`src/rtl/dsp48a1_pkg.sv`:
```
// rtl/dsp48a1_pkg.sv - DSP48A1 slice widths and OPMODE field encodings
package dsp48a1_pkg;
    localparam int A_W      = 18;
    localparam int B_W      = 18;
    localparam int D_W      = 18;
    localparam int C_W      = 48;
    localparam int P_W      = 48;
    localparam int OPMODE_W = 8;

    // OPMODE[1:0] selects X, OPMODE[3:2] selects Z
    localparam logic [1:0] X_M           = 2'b01;
    localparam logic [1:0] Z_ZERO        = 2'b00;
    localparam int         PREADD_EN_BIT = 4;
    localparam int         PRESUB_BIT    = 6;
endpackage

```
`src/rtl/dsp_result_fifo.sv`:
```
// rtl/dsp_result_fifo.sv - first-word-fall-through result FIFO, async active-high reset
module dsp_result_fifo #(
    parameter int W     = 53,
    parameter int DEPTH = 8
) (
    input  logic         clk,
    input  logic         rst,
    input  logic         wr_en,
    input  logic [W-1:0] wr_data,
    input  logic         rd_en,
    output logic [W-1:0] rd_data,
    output logic         empty,
    output logic         full
);
    localparam int AW = (DEPTH > 1) ? $clog2(DEPTH) : 1;
    localparam int CW = $clog2(DEPTH + 1);

    logic [W-1:0]  mem [DEPTH];
    logic [AW-1:0] wr_ptr;
    logic [AW-1:0] rd_ptr;
    logic [CW-1:0] count;
    logic          do_rd;

    assign empty   = (count == '0);
    assign full    = (count == CW'(DEPTH));
    assign do_rd   = rd_en & ~empty;
    assign rd_data = mem[rd_ptr];

    always_ff @(posedge clk) begin
        if (wr_en) begin
            mem[wr_ptr] <= wr_data;
        end
    end

    always_ff @(posedge clk or posedge rst) begin
        if (rst) begin
            wr_ptr <= '0;
            rd_ptr <= '0;
            count  <= '0;
        end else begin
            if (wr_en) begin
                wr_ptr <= (wr_ptr == AW'(DEPTH - 1)) ? '0 : wr_ptr + 1'b1;
            end
            if (do_rd) begin
                rd_ptr <= (rd_ptr == AW'(DEPTH - 1)) ? '0 : rd_ptr + 1'b1;
            end
            case ({wr_en, do_rd})
                2'b10:   count <= count + 1'b1;
                2'b01:   count <= count - 1'b1;
                default: count <= count;
            endcase
        end
    end

    // The credit counter upstream makes a write into a full FIFO impossible
    assert property (@(posedge clk) disable iff (rst) !(wr_en && full));
endmodule

```
`src/rtl/dsp48a1_op_sequencer.sv`:
```
// rtl/dsp48a1_op_sequencer.sv - launches operand bundles into a DSP48A1 slice and returns tagged results in order
module dsp48a1_op_sequencer
    import dsp48a1_pkg::*;
#(
    parameter int DSP_LAT = 4,
    parameter int DEPTH   = 8,
    parameter int TAG_W   = 4
) (
    input  logic                CLK,
    input  logic                RST,
    input  logic                in_valid,
    output logic                in_ready,
    input  logic [A_W-1:0]      in_a,
    input  logic [B_W-1:0]      in_b,
    input  logic [D_W-1:0]      in_d,
    input  logic [C_W-1:0]      in_c,
    input  logic [OPMODE_W-1:0] in_opmode,
    input  logic                in_carry_in,
    output logic [A_W-1:0]      dsp_a,
    output logic [B_W-1:0]      dsp_b,
    output logic [D_W-1:0]      dsp_d,
    output logic [C_W-1:0]      dsp_c,
    output logic [OPMODE_W-1:0] dsp_opmode,
    output logic                dsp_carry_in,
    output logic                dsp_ce,
    output logic                dsp_rst,
    input  logic [P_W-1:0]      dsp_p,
    input  logic                dsp_carry_out,
    output logic                out_valid,
    input  logic                out_ready,
    output logic [P_W-1:0]      out_p,
    output logic                out_carry_out,
    output logic [TAG_W-1:0]    out_tag
);
    localparam int OCC_W  = $clog2(DEPTH + 1);
    localparam int FIFO_W = P_W + 1 + TAG_W;

    if (DEPTH < DSP_LAT + 1) begin : g_depth_check
        $error("DEPTH must be at least DSP_LAT+1");
    end

    logic                fire;
    logic                pop;
    logic [OCC_W-1:0]    occ;
    logic [TAG_W-1:0]    tag;
    logic [DSP_LAT:0]    tok_valid;
    logic [TAG_W-1:0]    tok_tag [DSP_LAT+1];
    logic                fifo_empty;
    logic                fifo_full;
    logic [FIFO_W-1:0]   fifo_rd_data;

    assign in_ready  = ~dsp_rst & (occ < OCC_W'(DEPTH));
    assign fire      = in_valid & in_ready;
    assign pop       = out_valid & out_ready;
    assign dsp_ce    = ~dsp_rst;
    assign out_valid = ~fifo_empty;
    assign {out_p, out_carry_out, out_tag} = fifo_rd_data;

    always_ff @(posedge CLK or posedge RST) begin
        if (RST) begin
            dsp_rst      <= 1'b1;
            dsp_a        <= '0;
            dsp_b        <= '0;
            dsp_d        <= '0;
            dsp_c        <= '0;
            dsp_opmode   <= '0;
            dsp_carry_in <= 1'b0;
            occ          <= '0;
            tag          <= '0;
        end else begin
            dsp_rst <= 1'b0;
            if (fire) begin
                dsp_a        <= in_a;
                dsp_b        <= in_b;
                dsp_d        <= in_d;
                dsp_c        <= in_c;
                dsp_opmode   <= in_opmode;
                dsp_carry_in <= in_carry_in;
                tag          <= tag + 1'b1;
            end
            case ({fire, pop})
                2'b10:   occ <= occ + 1'b1;
                2'b01:   occ <= occ - 1'b1;
                default: occ <= occ;
            endcase
        end
    end

    // Token stage k holds the op whose operands have been in the slice for k edges
    always_ff @(posedge CLK or posedge RST) begin
        if (RST) begin
            tok_valid <= '0;
            for (int i = 0; i <= DSP_LAT; i++) begin
                tok_tag[i] <= '0;
            end
        end else begin
            tok_valid  <= {tok_valid[DSP_LAT-1:0], fire};
            tok_tag[0] <= tag;
            for (int i = 1; i <= DSP_LAT; i++) begin
                tok_tag[i] <= tok_tag[i-1];
            end
        end
    end

    dsp_result_fifo #(
        .W     (FIFO_W),
        .DEPTH (DEPTH)
    ) u_result_fifo (
        .clk     (CLK),
        .rst     (RST),
        .wr_en   (tok_valid[DSP_LAT]),
        .wr_data ({dsp_p, dsp_carry_out, tok_tag[DSP_LAT]}),
        .rd_en   (out_ready),
        .rd_data (fifo_rd_data),
        .empty   (fifo_empty),
        .full    (fifo_full)
    );
endmodule

```
`config.mk`:
```
export PLATFORM = asap7
export DESIGN_NAME = dsp48a1_op_sequencer
export DESIGN_NICKNAME = d
export VERILOG_FILES = /design/src/rtl/dsp48a1_pkg.sv /design/src/rtl/dsp_result_fifo.sv /design/src/rtl/dsp48a1_op_sequencer.sv
export SDC_FILE = /design/constraint.sdc
export NUM_CORES = 1
export LEC_CHECK = 0
export BUFFER_PORTS_ARGS = -buffer_cell BUFx2_ASAP7_75t_R
export CAP_MARGIN = 0
export CORE_ASPECT_RATIO = 1.5
export CORE_MARGIN = 1.5
export CORE_UTILIZATION = 55
export CORNER = TC
export CTS_CLUSTER_DIAMETER = 25
export DETAILED_ROUTE_END_ITERATION = 16
export GPL_TIMING_DRIVEN = 0
export PLACE_DENSITY = 0.87
export SLEW_MARGIN = 20
export SYNTH_ARGS = -nofsm -noshare
export SYNTH_HDL_FRONTEND = slang
export SYNTH_SLANG_ARGS = --single-unit
```
`constraint.sdc`:
```
# times in ps, capacitances in fF
create_clock -name CLK -period 1407 [get_ports CLK]
set_input_delay 211.05 -clock CLK [delete_from_list [all_inputs] [get_ports CLK]]
set_output_delay 211.05 -clock CLK [all_outputs]
set_load 1 [all_outputs]
```
==> results of run 1 <==
==> state kept, by name, indices dropped and copies added (netlist names), 4 cells and up <==
register / flops
dsp_a: 18
dsp_b: 18
dsp_c: 48
dsp_d: 18
dsp_opmode: 8
occ: 4
tag: 4
tok_tag: 20
tok_valid: 5
u_result_fifo.count: 4
u_result_fifo.mem: 424
==> synth_stat cells, drive strengths merged, types with 5 or more instances <==
| cell type | instances |
|---|---|
| XNOR2 | 10 |
| INV | 333 |
| AND3 | 6 |
| NAND2 | 288 |
| AND4 | 5 |
| OAI21 | 53 |
| NOR2 | 254 |
| BUF | 207 |
| OR3 | 63 |
| OA21 | 297 |
| OA211 | 159 |
| OR2 | 161 |
| AND2 | 56 |
| DFFASRHQN | 155 |
| AO21 | 352 |
| DFFHQN | 424 |
==> stage by stage <==
step / instance area, µm² / utilization, % / setup WS (ps) / total power [µW]
finish: 431 / 63.1 / 781 / 1940
global route: 431 / 63.1 / 776 / 1990
global placement: 418 / 61.2 / 454 / 1610
floorplan: 387 / - / 607 / 1410
CTS: 431 / 63.1 / 786 / 1940
detailed placement: 419 / 61.4 / 900 / 1620
==> how the worst max path moves through the flow <==
| stage | start | end | depth (start not counted) |
|---|---|---|---|
| 6_report | u_result_fifo.rd_ptr[1] | out_p[29] | 7 |
| 5_1_grt | u_result_fifo.rd_ptr[1] | out_p[36] | 7 |
| 4_1_cts | u_result_fifo.rd_ptr[1] | out_p[29] | 7 |
| 3_5_place_dp | u_result_fifo.rd_ptr[1] | out_p[29] | 7 |
| 3_3_place_gp | RST | dsp_rst | 2 |
| 2_1_floorplan | RST | dsp_rst | 1 |
==> layout make-up <==
class,count,area [µm²]
Tap cell,236,6.88
Multi-Input combinational cell,1719,163
Timing Repair Buffer,334,25.3
Clock inverter,6,0.525
Fill cell,3425,252
Inverter,333,14.6
Sequential cell,579,182
Tie cell,156,6.82
Clock buffer,44,11.1
Buffer,207,19.7
==> cell families (layout without fill, tap and decap cells) <==
group,after synthesis,after routing
other cells,2,156
fa+ha+maj,2,2
simple gates,838,838
compound gates,867,867
flops,579,579
xor+xnor,12,12
buf+inv,540,924
==> worst max-delay path, cell delays in order (launching register included) <==
cell and delay (ps):
DFFASRHQNx1_ASAP7_75t_R 71, INVx1_ASAP7_75t_R 28, BUFx2_ASAP7_75t_R 45, BUFx2_ASAP7_75t_R 42, OA211x2_ASAP7_75t_R 41, OR3x1_ASAP7_75t_R 35, OA21x2_ASAP7_75t_R 21, BUFx2_ASAP7_75t_R 20
==> metal layers <==
| layer | track usage [%] | wire [µm] |
|---|---|---|
| M7 | 0 | 0 |
| M6 | 0 | 0 |
| M5 | 2.32 | 239 |
| M4 | 5.49 | 1260 |
| M3 | 25.0 | 4280 |
| M2 | 23.3 | 2670 |
==> where the power goes <==
group	switching (µW)	total, µW	internal [µW]	leakage (µW)
sequential	73.4	784	710	0.122
clock	164	330	166	0.0177
combinational	393	823	430	0.266
total	631	1940	1310	0.406
==> results.sh, run 1 <==
export IMPL_asyncSetResetFlopFracSynth_pct=26.8
export IMPL_clkLatencyLatePin_ps=104
export IMPL_yosysTopAreaCell="DFFHQNx1_ASAP7_75t_R"
export IMPL_fp_row_count=118
export IMPL_postSynthRegisterBits=579
export IMPL_drt_wirelength_per_cell_um=2.34
export IMPL_clockBufferDepth=3
export IMPL_drv_max_cap_violation_count=0
export IMPL_grt_setup_unrepaired="no"
export IMPL_share_of_the_synthesized_netlist_area_taken_by_xor_and_xnor_gates_pct=0.506
export IMPL_tritoncts="built"
export IMPL_post_cts_resized=0
export IMPL_x_dimension_of_the_die_um=24.5
export IMPL_antenna_violating_nets_post_route=0
export IMPL_synth_top_cell_area_share_pct=32.5
export IMPL_class_of_the_tightest_hold_or_removal_check="reg2reg"
export IMPL_seq_area_frac_synth_pct=48.0
export IMPL_placed_cells=3564
export IMPL_final_nets=3524
export IMPL_hold_violations=0
export IMPL_reg2reg_slack_ps=1053
export IMPL_number_of_library_cell_types_mapped_by_synthesis=34
export IMPL_cts_sink_count=579
export IMPL_setup_tns_final_ps=0
export IMPL_status="complete, no violations"
export IMPL_mostFrequentLayoutCells="434 x BUFx2_ASAP7_75t_R, 424 x DFFHQNx1_ASAP7_75t_R, 330 x INVx1_ASAP7_75t_R, 306 x AO21x1_ASAP7_75t_R, 297 x OA21x2_ASAP7_75t_R"
export IMPL_most_area_consuming_cells_after_synthesis="DFFHQNx1_ASAP7_75t_R 33%, DFFASRHQNx1_ASAP7_75t_R 15%, OA21x2_ASAP7_75t_R 8.0%, AO21x1_ASAP7_75t_R 7.0%, NAND2x1_ASAP7_75t_R 6.6%"
export IMPL_synthToLayoutAreaGrowth_pct=13.3
export IMPL_postCtsSetupRepairBufs=0
export IMPL_ios=332
export IMPL_timing_hold_worst_endpoint="tok_tag[4]"
export IMPL_via_count=25800
export IMPL_crit_fanout=10
export IMPL_worst_hold_slack_ps=38.3
export IMPL_final_setup_skew_ps=12.5
export IMPL_synth_adder_area_share_pct=0.107
export IMPL_cts_hold_buffers=0
export IMPL_clock_root_buffer="BUFx8_ASAP7_75t_R"
export IMPL_worstSetupEndpointType="output pin"
export IMPL_reg2reg_depth=9
export IMPL_p_leak_uw=0.406
export IMPL_cts_max_level=1
export IMPL_die_area_um2=861
export IMPL_synth_area_um2=380
export IMPL_critical_path_startpoint_type="flop"
export IMPL_portBuffers=331
export IMPL_synth_comb_area_leader="compound AO/OA/AOI/OAI gates"
export IMPL_power_density_nw_per_um2=4500
export IMPL_via_count_of_the_first_global_routing_pass=24100
export IMPL_synthSimpleGateAreaFrac_pct=19.4
export IMPL_maxSlewHeadroom_pct=67.1
export IMPL_layout_cells_most_common="BUFx2_ASAP7_75t_R"
export IMPL_via_per_inst=7.15
export IMPL_place_congestion=0.605
export IMPL_synthesis_yosys_warnings=1
export IMPL_final_cells=3614
export IMPL_post_route_period_util_pct=44.5
export IMPL_layout_min_cycle_time_ps=626
export IMPL_grt_start_max_net_pins=49
export IMPL_syn_avg_cell_area_um2=0.134
export IMPL_setup_violations=0
export IMPL_worst_slew_pin_tran_ps=105
export IMPL_holdPathStages=1
export IMPL_antenna_diode_count=0
export IMPL_overflow=0
export IMPL_clk_pin_slew_ps=23
export IMPL_worstPathArrival_ps=415
export IMPL_drt_pass1_iter_count=4
export IMPL_global_route_wire_length_before_repair_um=12800
export IMPL_synth_ff_type="DFFHQNx1_ASAP7_75t_R"
export IMPL_finalMaxSlewViolations=0
export IMPL_floorplan_core_area_um2=683
export IMPL_maximum_vdd_ir_drop_v=0.00242
export IMPL_rr_startpoint="occ[3]"
export IMPL_clock_fmax_ghz=1.60
export IMPL_startpoint_of_the_worst_hold_path="tok_tag[8]"
export IMPL_initial_utilization_pct=55.7
export IMPL_dr_first_iter_drc_count=551
export IMPL_syn_instance_count=2840
export IMPL_wl_um=8450
export IMPL_critPathRequiredTime_ps=1196
export IMPL_drive_gt1_share_pct=39.3
export IMPL_rr_endpoint="occ[2]"
export IMPL_drc_errors=0
export IMPL_synth_compound_area_share_pct=22.9
export IMPL_detailedPlacementHpwl_um=6420
export IMPL_floorplan_die_height_um=35.2
export IMPL_all_layer_gr_usage_pct=11.5
export IMPL_category_of_the_most_critical_setup_path="reg2out"
export IMPL_number_of_buffers_created_by_cts=28
No activity file was read; power rests on OpenSTA's default activity.
==> inputs of run 2 (changes only) <==
- ABC_AREA: not set -> 1
- CORE_UTILIZATION: 55 -> 53
- PLACE_DENSITY: 0.87 -> 0.88
- clock period: 1407 -> 545 ps (I/O delays scaled with it)
==> results.sh, run 2 <==
export IMPL_synth_top_cell_area_share_pct=33.8
export IMPL_ios=332
export IMPL_antenna_diode_count=0
export IMPL_synth_adder_area_share_pct=0.112
export IMPL_layout_cells_most_common="AO21x1_ASAP7_75t_R"
export IMPL_crit_fanout=10
export IMPL_status="complete, no violations"
export IMPL_worst_hold_slack_ps=7.20
export IMPL_wl_um=8820
export IMPL_number_of_library_cell_types_mapped_by_synthesis=30
export IMPL_layout_min_cycle_time_ps=471
export IMPL_cts_sink_count=579
export IMPL_category_of_the_most_critical_setup_path="reg2out"
export IMPL_mostFrequentLayoutCells="911 x AO21x1_ASAP7_75t_R, 544 x NOR2x1_ASAP7_75t_R, 521 x BUFx2_ASAP7_75t_R, 424 x DFFHQNx1_ASAP7_75t_R, 158 x AO21x2_ASAP7_75t_R"
export IMPL_floorplan_die_height_um=35.2
export IMPL_class_of_the_tightest_hold_or_removal_check="in2async"
export IMPL_final_nets=3455
export IMPL_hold_violations=0
export IMPL_postSynthRegisterBits=579
export IMPL_power_density_nw_per_um2=14400
export IMPL_worst_slew_pin_tran_ps=109
export IMPL_detailedPlacementHpwl_um=6280
export IMPL_registers_top_by_ff_count="u_result_fifo.mem"
export IMPL_finalInstanceArea_um2=425
export IMPL_critical_path_startpoint_type="flop"
export IMPL_post_route_util_pct=62.2
export IMPL_clkLatencyLatePin_ps=103
export IMPL_synthSimpleGateAreaFrac_pct=14.9
export IMPL_post_route_period_util_pct=86.4
export IMPL_yosysTopAreaCell="DFFHQNx1_ASAP7_75t_R"
export IMPL_overflow=0
export IMPL_path_cells="BUFx6f -> INVx3 -> BUFx4f -> BUFx6f -> AO21x1 -> AO21x1 -> AO21x1 -> NAND2x1 -> BUFx2"
export IMPL_drt_wirelength_per_cell_um=2.49
export IMPL_clock_root_buffer="BUFx8_ASAP7_75t_R"
export IMPL_drive_gt1_share_pct=26.7
export IMPL_grt_start_max_net_pins=69
export IMPL_grt_setup_unrepaired="no"
export IMPL_critPathRequiredTime_ps=463
export IMPL_setup_violations=0
export IMPL_clockBufferDepth=3
export IMPL_most_area_consuming_cells_after_synthesis="DFFHQNx1_ASAP7_75t_R 34%, AO21x1_ASAP7_75t_R 22%, DFFASRHQNx1_ASAP7_75t_R 16%, NOR2x1_ASAP7_75t_R 13%, AO21x2_ASAP7_75t_R 4.4%"
export IMPL_setup_tns_final_ps=0
export IMPL_dr_first_iter_drc_count=672
export IMPL_drt_pass1_iter_count=4
export IMPL_synthesis_yosys_warnings=1
export IMPL_slowest_delay_ps=60
export IMPL_share_of_the_synthesized_netlist_area_taken_by_xor_and_xnor_gates_pct=0.701
export IMPL_seq_area_frac_synth_pct=49.8
export IMPL_post_synth_top_count_cell="AO21x1_ASAP7_75t_R"
export IMPL_global_route_wire_length_before_repair_um=13300
export IMPL_maximum_vdd_ir_drop_v=0.00828
export IMPL_p_leak_uw=0.365
export IMPL_all_layer_gr_usage_pct=12.0
export IMPL_worstPathArrival_ps=389
export IMPL_synth_ff_type="DFFHQNx1_ASAP7_75t_R"
export IMPL_clk_pin_slew_ps=20
export IMPL_largest_reg_flops=424
export IMPL_synth_comb_area_leader="compound AO/OA/AOI/OAI gates"
export IMPL_place_congestion=0.608
export IMPL_synth_top_cells_by_count="911 x AO21x1_ASAP7_75t_R, 544 x NOR2x1_ASAP7_75t_R, 424 x DFFHQNx1_ASAP7_75t_R"
export IMPL_syn_avg_cell_area_um2=0.138
export IMPL_antenna_violating_nets_post_route=0
export IMPL_biggestRegsByFlops="u_result_fifo.mem (424), dsp_c (48), tok_tag (20)"
export IMPL_maxSlewHeadroom_pct=66.0
export IMPL_worstSetupEndpointType="output pin"
export IMPL_die_area_um2=860
export IMPL_via_count_of_the_first_global_routing_pass=24200
export IMPL_drc_errors=0
export IMPL_worst_path_most_repeated_cell="AO21x1_ASAP7_75t_R"
export IMPL_synth_compound_area_share_pct=26.6
export IMPL_synthToLayoutAreaGrowth_pct=16.1
export IMPL_dpl_instance_area_um2=405
export IMPL_fp_row_count=118
export IMPL_clock_fmax_ghz=2.12
export IMPL_via_per_inst=7.34
export IMPL_asyncSetResetFlopFracSynth_pct=26.8
export IMPL_number_of_buffers_created_by_cts=28
export IMPL_finalMaxSlewViolations=0
export IMPL_x_dimension_of_the_die_um=24.5
export IMPL_drv_max_cap_violation_count=0
export IMPL_final_setup_skew_ps=11.8
export IMPL_cts_max_level=1
export IMPL_portBuffers=331
export IMPL_floorplan_core_area_um2=683
export IMPL_critical_path_s_slowest_cell="DFFASRHQNx1_ASAP7_75t_R"
export IMPL_reg2reg_depth=9
export IMPL_syn_instance_count=2660
export IMPL_initial_utilization_pct=53.6
export IMPL_tritoncts="built"
export IMPL_synth_area_um2=366
export IMPL_via_count=26000
## run 2: kinds of logic (layout without fill, tap and decap cells)
group	Yosys count	after routing
compound gates	1081	1081
xor+xnor	16	16
fa+ha+maj	2	2
buf+inv	360	857
flops	579	579
other cells	2	156
simple gates	620	620
## run 2: layer usage
metal  GRT usage, %  wire length, µm  up-vias
M5             2.48              266       12
M1                -                -     9832
M2             24.5             2730    14000
M3             26.4             4530     2012
M4             4.88             1280      210
M6                0                7        6
M7           0.0646                4        -
## run 2: cell type report
| class | instances | area (µm²) |
|---|---|---|
| Buffer | 204 | 21.9 |
| Clock buffer | 41 | 11.1 |
| Clock inverter | 11 | 0.991 |
| Fill cell | 3120 | 258 |
| Inverter | 156 | 7.01 |
| Multi-Input combinational cell | 1719 | 155 |
| Sequential cell | 579 | 182 |
| Tap cell | 236 | 6.88 |
| Tie cell | 156 | 6.82 |
| Timing Repair Buffer | 445 | 33.2 |
## run 2: per-stage QoR
stage                     cells  power, µW  setup WS, ps
after floorplan            2814       4640           167
after global placement     3381       5200          38.6
after detailed placement   3383       5230           188
after CTS                  3547       6090          78.6
after global routing       3547       6300          68.5
final                      3547       6120          74.1
## run 2: critical path, delay by kind of cell (launching register included)
kind,cells,cell delay [ps]
flops,1,60
buf+inv,5,129
simple gates,1,16
compound gates,3,74
## run 2: timing repair
item / CTS / global route
endpoints found under the setup margin: 0 / 0
gates resized for setup: 0 / 0
setup buffers: 0 / 0
endpoints found under the hold margin: 141 / 0
hold buffers: 112 / 0
## run 2: power by group
part | switching, µW | internal [µW] | leakage, µW | total, µW
Sequential | 387 | 2200 | 0.122 | 2590
Combinational | 1210 | 1440 | 0.225 | 2650
Clock | 436 | 440 | 0.0185 | 876
## run 2: path summary, 6_finish.rpt
path | endpoint | from | slack (ps)
min in group CLK | u_result_fifo.mem[1][26] | dsp_p[21] | 10
worst max-delay path | out_p[29] | u_result_fifo.rd_ptr[1] | 74
worst min register to register | tok_tag[3] | tok_tag[7] | 40
worst max register to register | u_result_fifo.count[2] | u_result_fifo.count[0] | 224
worst min-delay path | tok_tag[3] | RST | 7
max in group asynchronous | dsp_rst | RST | 338
==> inputs of run 3 (changes only) <==
==> constraint.sdc (replaced) <==
# times in ps, capacitances in fF
create_clock -name CLK -period 545 [get_ports CLK]
set_input_delay 136.25 -clock CLK [delete_from_list [all_inputs] [get_ports CLK]]
set_output_delay 136.25 -clock CLK [all_outputs]
set_load 1 [all_outputs]
==> results.sh, run 3 (synthesis gave the netlist of run 2 again) <==
export IMPL_p_leak_uw=0.357
export IMPL_power_density_nw_per_um2=14600
export IMPL_initial_utilization_pct=53.6
export IMPL_cts_hold_buffers=0
export IMPL_biggestRegsByFlops="u_result_fifo.mem (424), dsp_c (48), tok_tag (20)"
export IMPL_crit_fanout=10
export IMPL_dr_first_iter_drc_count=492
export IMPL_global_route_wire_length_before_repair_um=12700
export IMPL_category_of_the_most_critical_setup_path="reg2out"
export IMPL_drive_gt1_share_pct=24.2
export IMPL_cts_max_level=1
export IMPL_tritoncts="built"
export IMPL_grt_start_max_net_pins=69
export IMPL_fp_row_count=118
export IMPL_finalMaxSlewViolations=0
export IMPL_worstSetupEndpointType="output pin"
export IMPL_antenna_violating_nets_post_route=0
export IMPL_rr_startpoint="u_result_fifo.count[0]"
export IMPL_place_congestion=0.608
export IMPL_wl_um=8410
export IMPL_multiInputGateArea_um2=155
export IMPL_critical_path_startpoint_type="flop"
export IMPL_detailedPlacementHpwl_um=6280
export IMPL_post_route_period_util_pct=96.4
export IMPL_drc_errors=0
export IMPL_all_layer_gr_usage_pct=11.5
export IMPL_mostFrequentLayoutCells="911 x AO21x1_ASAP7_75t_R, 544 x NOR2x1_ASAP7_75t_R, 424 x DFFHQNx1_ASAP7_75t_R, 409 x BUFx2_ASAP7_75t_R, 158 x AO21x2_ASAP7_75t_R"
export IMPL_final_nets=3343
export IMPL_registers_top_by_ff_count="u_result_fifo.mem"
export IMPL_post_route_util_pct=61.0
export IMPL_class_of_the_tightest_hold_or_removal_check="reg2reg"
export IMPL_fillerInstances=3282
export IMPL_grt_setup_unrepaired="no"
export IMPL_floorplan_die_height_um=35.2
export IMPL_overflow=0
export IMPL_portBuffers=331
export IMPL_clkLatencyLatePin_ps=104
export IMPL_clk_pin_slew_ps=22
export IMPL_x_dimension_of_the_die_um=24.5
export IMPL_final_seq_area_um2=182
export IMPL_timing_hold_worst_endpoint="tok_tag[3]"
export IMPL_clock_fmax_ghz=1.90
export IMPL_final_setup_skew_ps=11.3
export IMPL_critPathRequiredTime_ps=409
export IMPL_status="complete, no violations"
export IMPL_die_area_um2=860
export IMPL_via_count_of_the_first_global_routing_pass=23300
export IMPL_antenna_diode_count=0
export IMPL_startpoint_of_the_worst_hold_path="tok_tag[7]"
export IMPL_reg2reg_depth=9
export IMPL_maximum_vdd_ir_drop_v=0.00829
export IMPL_clock_root_buffer="BUFx8_ASAP7_75t_R"
export IMPL_maxSlewHeadroom_pct=63.3
export IMPL_reg2reg_slack_ps=224
export IMPL_clockBufferDepth=3
export IMPL_holdPathStages=1
export IMPL_cts_sink_count=579
export IMPL_drv_max_cap_violation_count=0
export IMPL_post_cts_resized=0
export IMPL_layout_cells_most_common="AO21x1_ASAP7_75t_R"
export IMPL_via_per_inst=7.28
export IMPL_synthToLayoutAreaGrowth_pct=13.9
export IMPL_ios=332
export IMPL_number_of_buffers_created_by_cts=28
export IMPL_rr_endpoint="u_result_fifo.count[2]"
export IMPL_drt_pass1_iter_count=4
export IMPL_setup_violations=0
export IMPL_drt_wirelength_per_cell_um=2.45
export IMPL_worst_slew_pin_tran_ps=117
export IMPL_via_count=25000
export IMPL_floorplan_core_area_um2=683
export IMPL_largest_reg_flops=424
export IMPL_layout_min_cycle_time_ps=525
export IMPL_worstPathArrival_ps=389
export IMPL_timing_critical_path_from="u_result_fifo.rd_ptr[1]"
export IMPL_hold_violations=0
export IMPL_worst_hold_slack_ps=39.6
export IMPL_postCtsSetupRepairBufs=0
[run 3: cell count changes in the layout (fill, tap and decap cells not counted), sizes merged]
cell	before	now
BUF	690	578
[run 3: area by class of cell]
cell class                      instances  area share, %
Clock inverter                         11          0.238
Tap cell                              236           1.65
Multi-Input combinational cell       1719           37.1
Inverter                              156           1.68
Clock buffer                           41           2.67
Timing Repair Buffer                  333           6.00
Sequential cell                       579           43.8
Buffer                                204           5.24
Tie cell                              156           1.64
[run 3: how the worst max path moves through the flow]
stage                end  slack, ps  depth (start not counted)
2_1_floorplan    dsp_rst        113                          1
3_3_place_gp     dsp_rst        -16                          2
3_5_place_dp   out_p[29]        133                          9
4_1_cts        out_p[29]         24                          9
5_1_grt        out_p[29]         14                          9
6_report       out_p[29]         20                          9
[run 3: routing by layer]
metal	vias to the layer above	global-route usage (%)	part of all wire (%)	wire (µm)
M5	4	2.21	2.8	232
M3	1759	25.1	51	4310
M4	172	5.49	15	1250
M7	-	0.0646	0.024	2
M6	2	0	0	0
M1	9608	-	-	-
M2	13500	23.0	31	2620
[run 3: power by group]
group | switching, µW | total [µW] | internal [µW]
sequential | 381 | 2580 | 2200
combinational | 1190 | 2620 | 1430
clock | 434 | 874 | 440
[run 3: metrics by stage]
step	worst slack, ps	instance area, µm²	cells	TNS [ps]	power (µW)
6_report	19.8	417	3435	0	6080
3_3_place_gp	-15.9	404	3381	-15.9	5200
3_5_place_dp	133	405	3383	0	5230
5_1_grt	14.0	417	3435	0	6260
4_1_cts	24.1	417	3435	0	6080
2_1_floorplan	113	373	2814	0	4640
[run 3: critical path, cell delays in order, from the launching register on]
cell and delay [ps]:
DFFASRHQNx1_ASAP7_75t_R 60, BUFx6f_ASAP7_75t_R 26, INVx3_ASAP7_75t_R 21, BUFx4f_ASAP7_75t_R 34, BUFx6f_ASAP7_75t_R 27, AO21x1_ASAP7_75t_R 25
AO21x1_ASAP7_75t_R 24, AO21x1_ASAP7_75t_R 25, NAND2x1_ASAP7_75t_R 16, BUFx2_ASAP7_75t_R 22
